### src/rtl/counter_status_reporter_pkg.sv
// Shared types and constants for the counter status reporter.
// Holds the FSM state type, ASCII codes and message limits.
package counter_pkg;

    typedef enum logic [1:0] {IDLE, CONV, SEND} state_e;

    localparam logic [7:0] CH_E  = 8'h45;
    localparam logic [7:0] CH_M  = 8'h4D;
    localparam logic [7:0] CH_SP = 8'h20;
    localparam logic [7:0] CH_0  = 8'h30;
    localparam logic [7:0] CH_CR = 8'h0D;
    localparam logic [7:0] CH_LF = 8'h0A;

    localparam int unsigned MSG_LEN = 12;
    localparam int unsigned MAX_DEC = 9999;

    function automatic logic [7:0] digit_char(input logic [3:0] i_digit);
        return CH_0 + {4'h0, i_digit};
    endfunction

endpackage

### src/rtl/counter_status_reporter_if.sv
// TX FIFO write-port bundle between the status reporter and the UART TX FIFO.
// Signal names are from the reporter's point of view.
interface counter_status_reporter_if;

    logic       o_tx_push;
    logic [7:0] o_tx_data;
    logic       i_tx_full;

    modport master (output o_tx_push, output o_tx_data, input i_tx_full);
    modport slave  (input o_tx_push, input o_tx_data, output i_tx_full);

endinterface

### src/rtl/counter_status_reporter_bin2bcd.sv
// Sequential double-dabble: one shift-add-3 step per cycle, CNT_W cycles per conversion.
// Input must already be clamped to 9999 so four BCD digits suffice.
module bin2bcd_seq #(
    parameter int unsigned CNT_W = 14
) (
    input  logic             clk,
    input  logic             rst,
    input  logic             i_start,
    input  logic [CNT_W-1:0] i_bin,
    output logic             o_done,
    output logic [15:0]      o_bcd
);

    logic [CNT_W-1:0] r_bin;
    logic [15:0]      r_bcd;
    logic [3:0]       r_cnt;
    logic             r_busy;
    logic [15:0]      w_adj;

    always_comb begin
        w_adj = r_bcd;
        for (int i = 0; i < 4; i++) begin
            if (r_bcd[4*i +: 4] >= 4'd5) w_adj[4*i +: 4] = r_bcd[4*i +: 4] + 4'd3;
        end
    end

    // Done is flagged during the final step so the result is registered on the same edge.
    assign o_done = r_busy && (r_cnt == 4'(CNT_W - 1));
    assign o_bcd  = r_bcd;

    always_ff @(posedge clk or posedge rst) begin
        if (rst) begin
            r_bin  <= '0;
            r_bcd  <= '0;
            r_cnt  <= '0;
            r_busy <= 1'b0;
        end else if (i_start) begin
            r_bin  <= i_bin;
            r_bcd  <= '0;
            r_cnt  <= '0;
            r_busy <= 1'b1;
        end else if (r_busy) begin
            r_bcd  <= {w_adj[14:0], r_bin[CNT_W-1]};
            r_bin  <= r_bin << 1;
            r_cnt  <= r_cnt + 4'd1;
            if (o_done) r_busy <= 1'b0;
        end
    end

endmodule

### src/rtl/counter_status_reporter.sv
// Snapshots counter status on request and streams "E<e> M<m> <dddd>\r\n" into the TX FIFO.
// FSM IDLE -> CONV (binary to BCD) -> SEND (one byte per non-full cycle) -> IDLE.
module counter_status_reporter
    import counter_pkg::*;
#(
    parameter int unsigned CNT_W       = 14,
    parameter bit          AUTO_REPORT = 1'b1
) (
    input  logic                       clk,
    input  logic                       rst,
    input  logic                       i_report,
    input  logic                       i_enable,
    input  logic                       i_mode,
    input  logic [CNT_W-1:0]           i_count,
    counter_status_reporter_if.master  tx_if,
    output logic                       o_busy
);

    state_e           r_state, w_next;
    logic             r_en_last, r_mode_last;
    logic             r_snap_e, r_snap_m;
    logic             r_pending;
    logic [3:0]       r_idx;
    logic             w_start, w_auto, w_done;
    logic [15:0]      w_bcd;
    logic [CNT_W-1:0] w_clamped;
    logic [7:0]       w_byte;

    assign w_auto    = AUTO_REPORT && ((i_enable != r_en_last) || (i_mode != r_mode_last));
    assign w_clamped = (32'(i_count) > MAX_DEC) ? CNT_W'(MAX_DEC) : i_count;

    bin2bcd_seq #(.CNT_W(CNT_W)) u_bcd (
        .clk     (clk),
        .rst     (rst),
        .i_start (w_start),
        .i_bin   (w_clamped),
        .o_done  (w_done),
        .o_bcd   (w_bcd)
    );

    always_comb begin
        w_byte = 8'h00;
        case (r_idx)
            4'd0:    w_byte = CH_E;
            4'd1:    w_byte = CH_0 + {7'd0, r_snap_e};
            4'd2:    w_byte = CH_SP;
            4'd3:    w_byte = CH_M;
            4'd4:    w_byte = CH_0 + {7'd0, r_snap_m};
            4'd5:    w_byte = CH_SP;
            4'd6:    w_byte = digit_char(w_bcd[15:12]);
            4'd7:    w_byte = digit_char(w_bcd[11:8]);
            4'd8:    w_byte = digit_char(w_bcd[7:4]);
            4'd9:    w_byte = digit_char(w_bcd[3:0]);
            4'd10:   w_byte = CH_CR;
            4'd11:   w_byte = CH_LF;
            default: w_byte = 8'h00;
        endcase
    end

    always_comb begin
        w_next          = r_state;
        w_start         = 1'b0;
        tx_if.o_tx_push = 1'b0;
        tx_if.o_tx_data = 8'h00;
        o_busy          = (r_state != IDLE);
        case (r_state)
            IDLE: begin
                w_start = i_report || r_pending || w_auto;
                if (w_start) w_next = CONV;
            end
            CONV: begin
                if (w_done) w_next = SEND;
            end
            SEND: begin
                if (!tx_if.i_tx_full) begin
                    tx_if.o_tx_push = 1'b1;
                    tx_if.o_tx_data = w_byte;
                    if (r_idx == 4'(MSG_LEN - 1)) w_next = IDLE;
                end
            end
            default: w_next = IDLE;
        endcase
    end

    always_ff @(posedge clk or posedge rst) begin
        if (rst) begin
            r_state     <= IDLE;
            r_en_last   <= 1'b1;
            r_mode_last <= 1'b0;
            r_snap_e    <= 1'b0;
            r_snap_m    <= 1'b0;
            r_pending   <= 1'b0;
            r_idx       <= '0;
        end else begin
            r_state <= w_next;
            if (w_start) begin
                r_snap_e    <= i_enable;
                r_snap_m    <= i_mode;
                r_en_last   <= i_enable;
                r_mode_last <= i_mode;
                r_pending   <= 1'b0;
                r_idx       <= '0;
            end else if (i_report && (r_state != IDLE)) begin
                r_pending <= 1'b1;
            end
            if (tx_if.o_tx_push) r_idx <= r_idx + 4'd1;
        end
    end

endmodule

### src/flat_wrapper.sv
// flat-port wrapper written by rule: the top's interface ports become plain ports
module counter_status_reporter_flat import counter_pkg::*;
#(
    parameter int unsigned CNT_W       = 14,
    parameter bit          AUTO_REPORT = 1'b1
)
  (clk, rst, i_report, i_enable, i_mode, i_count, o_busy, tx_if_o_tx_push, tx_if_o_tx_data, tx_if_i_tx_full);
  counter_status_reporter_if tx_if_i ();
  input  logic clk;
  input  logic rst;
  input  logic i_report;
  input  logic i_enable;
  input  logic i_mode;
  input  logic [CNT_W-1:0] i_count;
  output logic o_busy;
  output wire logic [$bits(tx_if_i.o_tx_push)-1:0] tx_if_o_tx_push;
  output wire logic [$bits(tx_if_i.o_tx_data)-1:0] tx_if_o_tx_data;
  input wire logic [$bits(tx_if_i.i_tx_full)-1:0] tx_if_i_tx_full;
  assign tx_if_o_tx_push = tx_if_i.o_tx_push;
  assign tx_if_o_tx_data = tx_if_i.o_tx_data;
  assign tx_if_i.i_tx_full = tx_if_i_tx_full;
  counter_status_reporter #(.CNT_W(CNT_W), .AUTO_REPORT(AUTO_REPORT)) u_core (.clk(clk), .rst(rst), .i_report(i_report), .i_enable(i_enable), .i_mode(i_mode), .i_count(i_count), .tx_if(tx_if_i), .o_busy(o_busy));
endmodule
### config.mk
export PLATFORM = ihp-sg13g2
export DESIGN_NAME = counter_status_reporter_flat
export DESIGN_NICKNAME = d
export VERILOG_FILES = /design/src/rtl/counter_status_reporter_pkg.sv /design/src/rtl/counter_status_reporter_if.sv /design/src/rtl/counter_status_reporter_bin2bcd.sv /design/src/rtl/counter_status_reporter.sv /design/src/flat_wrapper.sv
export SDC_FILE = /design/constraint.sdc
export NUM_CORES = 1
export LEC_CHECK = 0
export BUFFER_PORTS_ARGS = -buffer_cell sg13g2_buf_2
export CORE_MARGIN = 20
export CORE_UTILIZATION = 35
export DETAILED_ROUTE_END_ITERATION = 16
export GPL_TIMING_DRIVEN = 0
export SLEW_MARGIN = 0
export SYNTH_ARGS = -nofsm -noshare
export SYNTH_HDL_FRONTEND = slang
export SYNTH_SLANG_ARGS = --single-unit
### constraint.sdc
create_clock -name clk -period 0.9 [get_ports clk]
set_input_delay 0 -clock clk [delete_from_list [all_inputs] [get_ports clk]]
set_output_delay 0 -clock clk [all_outputs]
set_load 0.01 [all_outputs]
## Yosys cells after proc, flatten, opt, wreduce, memory -nomap -nowiden

Index checks and enable logic that the tools add are counted.

- Add/subtract/negate cells: 12
- Multiply operators: 0
- Divide/modulo/power cells: 0
- Magnitude comparators: 5
- Eq/ne operators: 20
- Shifts and indexed selects: 0
- Multiplexer cells: 29
- Bitwise operators: 0
- Reduce and logical (&&, ||, !) cells: 13

Operators by type and width:

| cell | count |
|---|---|
| $pmux W8 S11 | 1 |
| $mux W14 | 3 |
| $mux W16 | 2 |
| $add A6 B4 Y7 const A | 4 |
| $mux W4 | 7 |
| $eq A4 B4 Y1 const B | 5 |
| $eq A4 B3 Y1 const B | 4 |
| $ge A4 B3 Y1 const B | 4 |
| $mux W8 | 2 |
| $add A6 B1 Y7 const A | 2 |
| $gt A14 B14 Y1 const B | 1 |
| $add A4 B2 Y4 const B | 3 |
| $add A4 B1 Y4 const B | 2 |
| $eq A4 B2 Y1 const B | 2 |
| $mux W1 | 8 |
| $mux W2 | 4 |
| $reduce_bool A2 Y1 | 4 |
| $pmux W2 S3 | 1 |
| $eq A4 B1 Y1 const B | 1 |
| $logic_not A4 Y1 | 1 |
| $ne A2 B1 Y1 const B | 2 |
| $ne A2 B2 Y1 const B | 2 |
| $reduce_and A4 Y1 | 1 |
| $add A3 B2 Y3 const B | 1 |
| other kinds (8) | 12 |

- Bits in registers: 45
- Latch bits: 0
- Memory bits (writable): 0
- Bits in read-only memories: 0
- Input bits: 20
- Output and inout bits: 10
- Logic and storage cells: 89
- Memories kept: 0

## Logic depth before layout (Yosys ltp)

- Depth after elaboration: 6
- Depth in mapped cells: 7
- Mapped depth without buffers: 5

## Cells and area by module

Synthesis repeated with hierarchy kept, for this count alone.

- Cell total of the unflattened synthesis: 334
- Area, all modules: 5085.4 um2

Modules (own cells, without submodules):

| module | times used | cells an instance | area each (um2) | sequential area each (um2) |
|---|---|---|---|---|
| bin2bcd_seq | 1 | 199 | 3350.9 | 1714.6 |
| counter_status_reporter | 1 | 135 | 1734.5 | 489.9 |

## Worst setup path after synthesis

OpenSTA, ideal clock, no wires.

- Kind: reg2reg
- Start: register u_core.r_en_last
- End: register u_core.u_bcd.r_bcd[15], in the netlist u_core.u_bcd.o_bcd[15]
- Setup time: 0.122 ns
- Arrival: 0.806 ns
- Path slack: -0.028 ns
- Cell stages (with the launch flop): 8
- Path buffers: 3
- Clock period less this slack: 0.928 ns
- Cells stage by stage: dfrbpq_1 -> xor2_1 -> nand3_1 -> buf_4 -> and2_1 -> buf_8 -> buf_16 -> a21oi_2

- Cells in the longest elaborated chain, start to end: 5

Ends and longest elaborated chain:

| item | line | text |
|---|---|---|
| from (decl) | counter_status_reporter.sv:20 | `logic r_en_last, r_mode_last;` |
| from (signal assigned) | counter_status_reporter.sv:99 | `r_en_last <= i_enable;` |
| $ne A1 B1 Y1 * | counter_status_reporter.sv:29 | `assign w_auto = AUTO_REPORT && ((i_enable != r_en_last) \|\| (i_mode != r_mode_last));` |
| $logic_or A1 B1 Y1 * | counter_status_reporter.sv:29 |  |
| $logic_or A1 B1 Y1 * | counter_status_reporter.sv:68 | `w_start = i_report \|\| r_pending \|\| w_auto;` |
| $mux W1 * | counter_status_reporter.sv:66 | `case (r_state)` |
| $mux W16 or $reduce_bool A2 Y1 (tied branches) | - |  |
| to (signal assigned) | counter_status_reporter_bin2bcd.sv:43 | `r_bcd <= {w_adj[14:0], r_bin[CNT_W-1]};` |
| to (decl) | counter_status_reporter_bin2bcd.sv:15 | `logic [15:0] r_bcd;` |

Mark *: on every way between the ends. The rest lies on a longest branch, timed or not.
A chain may end at the register's enable or synchronous reset.

## Worst setup path in the final report

Same ends and word-level chain as after synthesis.

==> run_results.csv <==
group,metric,value,unit
run_status,status,"complete, but fails checks",
run_status,violations,"setup timing",
placement,dpl.cell_count,350,
critical_path,timing.rr.end,"u_core.u_bcd.o_bcd[15]",
logic_synthesis,ys_top_cells_by_count,"dfrbpq_1, o21ai_1, mux2_1",
floorplanning,die_y,158,µm
logic_synthesis,syn_area,4910,µm²
floorplanning,start_util,36.7,%
logic_synthesis,yosysTopAreaCell,"dfrbpq_1",
critical_path,crit_slowest_cell,"dfrbpq_2",
detailed_routing,postRouteAntennaNets,0,
global_route,grt_max_degree,9,
logic_synthesis,yosysWarnings,1,
layout,area_growth_syn_to_layout,40.5,%
logic_synthesis,ys_types,33,
placement,portBuffers,28,
detailed_routing,num_vias,2565,
detailed_routing,firstDrtPassIters,4,
clocking,clock_path_buffers,2,
layout,fillers,723,
timing,finalCriticalPeriod,1.14,ns
layout,finalCoreUtilization,51.5,%
critical_path,timing.critical_path.required,1.01,ns
logic_synthesis,ys_seq_elements,45,
detailed_routing,route.metal3.wl,4.70,mm
floorplanning,core_area,13400,µm²
layout,antenna_cells,0,
floorplanning,ios,30,
timing,fin_skew,0.00619,ns
floorplanning,die_w,158,µm
detailed_routing,drc,0,
critical_path,crit_top_cell,"buf_16",
floorplanning,row_count,30,
critical_path,r2r_setup_slack,-0.24,ns
layout,fin_nets,428,
power,p_per_area,1310,nW/µm²
clocking,insertion_delay,0.23,ns
clocking,ctsHtreeMaxLevel,3,
layout,multiInputGateArea,2490,µm²
placement,preCtsSetupSlack,-0.799,ns
clocking,cts_tree,"built",
global_route,grt_overflow,0,
layout,layoutNonFillerInstCount,409,
timing,grt_setup_unrepaired,"yes",
critical_path,cpPeakStageDelay,0.20,ns
logic_synthesis,yosysMostFrequentCell,"dfrbpq_1",
clocking,numCtsBuffers,9,
timing,fin_crit_sh,126,%
detailed_routing,metal4_length,519,µm
critical_path,cp-startpoint,"u_core.r_en_last",
layout,drive_above_1_share,32.5,%
critical_path,crit_family,"buffers and inverters",
detailed_routing,wirelength,11.0,mm
floorplanning,dieArea,25100,µm²
detailed_routing,wl_per_cell,26.8,µm
placement,routabilityCongestion,0.527,
logic_synthesis,ys.flop_type,"dfrbpq_1",
detailed_routing,top_layer_used,"Metal4",
critical_path,crit_path_end_kind,"flip-flop",
global_route,grtUsageTotal,5.95,%
layout,final_area,6900,µm²
power,finalPower,9.02,mW
logic_synthesis,synth_nets,318,
critical_path,path_depth,9,
floorplanning,nWellTaps,0,
timing,slew_headroom,89.9,%
critical_path,critPathCapture,"u_core.u_bcd.o_bcd[15]",
logic_synthesis,syn_inst,298,
global_route,grt_pass1_wl,17.1,mm
placement,placed_cell_area,5340,µm²
timing,tightest_slew,0.253,ns
timing,fmax,0.880,GHz
job,maxCapViolations,0,
clocking,cts.sinks,45,
critical_path,worstPathArrival,1.25,ns
timing,setup_viol,48,
placement,dpl.hpwl,7.40,mm
timing,slew_viol_final,0,
power,peakVddDrop,14.2,mV
critical_path,r2r_cells,9,
critical_path,r2r_start,"u_core.r_en_last",
critical_path,critPathKind,"reg2reg",
global_route,antenna_found_initial,0,
timing,fin_ws,-0.236,ns
critical_path,worstPathCellList,"xor2_1 > nand3_1 > buf_4 > buf_16 > and2_2 > buf_16 > buf_16 > buf_16 > a21oi_2",
timing,hold_violations,0,
worst_hold_path,min_path_type,"in2reg",
logic_synthesis,synth.top_cell.area_share,44.9,%
timing,drv_fanout,0,
clocking,clkTransAtPathRegs,0.05,ns
detailed_routing,drt-initial-drc-count,168,
logic_synthesis,syn_avg_cell_area,16.5,µm²
power,p_leak,474,nW
logic_synthesis,ys_top_cells_by_area,"dfrbpq_1, mux2_1, o21ai_1",
layout,ff_latch_area,2220,µm²
critical_path,crit_buf_inv,5,
timing,fin_setup_tns,-6.38,ns
global_route,grt_pass1_vias,2549,
critical_path,worst_setup_path_start_kind,"flip-flop",
critical_path,cp_max_fo,8,
clocking,cts_root_buf,"buf_4",
timing,fin_hold_ws,0.0211,ns
logic_synthesis,synth_seq_area_share,44.9,%
detailed_routing,wl_metal2,5.75,mm
detailed_routing,viasPerCell,6.27,
[repair_timing]
item / in CTS / in global routing
cloned: 0 / 0
pin swaps: 15 / 17
endpoints found under the hold margin: 8 / 0
hold buffers: 9 / 0
gates resized for setup: 103 / 33
endpoints found under the setup margin: 52 / 53
setup buffers: 32 / 12
[how the worst min path moves through the flow]
stage                          startpoint               endpoint  slack, ns  depth (start not counted)
after floorplan                  i_enable       u_core.r_en_last       0.08                          1
after global placement           i_enable       u_core.r_en_last       0.17                          2
after detailed placement         i_enable       u_core.r_en_last       0.18                          2
after CTS                 tx_if_i_tx_full        u_core.r_idx[0]      0.006                          3
after global routing           i_count[7]  u_core.u_bcd.r_bin[7]      0.007                          3
final                          i_count[1]  u_core.u_bcd.r_bin[1]       0.02                          3
[where the power goes]
group	internal (mW)	switching [mW]
combinational	2.26	1.57
clock	0.378	0.446
sequential	3.86	0.507
total	6.50	2.53
[state kept, by name, indices dropped and copies added (netlist names)]
register             count
u_core.r_mode_last       1
u_core.u_bcd.r_cnt       4
u_core.r_idx             4
u_core.u_bcd.r_busy      1
u_core.r_state           2
u_core.u_bcd.r_bin      14
u_core.u_bcd.o_bcd      16
u_core.r_en_last         1
u_core.r_pending         1
u_core.r_snap_e          1
[cell families after synthesis]
group,synth area share (%)
AO/OA/AOI/OAI,15.9
XOR/XNOR,2.96
buffers and inverters,6.65
flip-flops,44.9
multiplexers,10.3
other,0.148
AND/OR/NAND/NOR,19.1
[metal layers]
metal   track usage [%]  up-vias
Metal5                0        -
Metal1                -     1307
Metal2             15.1     1156
Metal4            0.305        0
Metal3             9.15      102
[layout by cell type (no fill, tap or decap), drive strengths merged]
master	instances
a21o	2
a21oi	18
a221oi	13
a22oi	7
and2	11
and3	1
buf	119
dfrbpq	45
dlygate4sd3	9
inv	17
mux2	28
nand2	18
nand2b	6
nand3	9
nand3b	2
nand4	3
nor2	27
nor2b	12
nor3	7
nor4	3
o21ai	33
or2	6
or3	2
tielo	1
xnor2	3
xor2	7
[tightest hold or removal path: cells and delay by family]
| family | cells | cell delay, ns |
|---|---|---|
| and+or+nand+nor | 1 | 0.06 |
| buffers and inverters | 1 | 0.05 |
| muxes | 1 | 0.08 |
[layout make-up]
class	instances	area share, %
Multi-Input combinational cell	218	36.0
Sequential cell	45	32.1
Timing Repair Buffer	103	23.6
Buffer	16	4.63
Clock buffer	9	1.89
Inverter	14	1.37
Clock inverter	3	0.237
Tie cell	1	0.105
(Power assumes the default switching activity.)
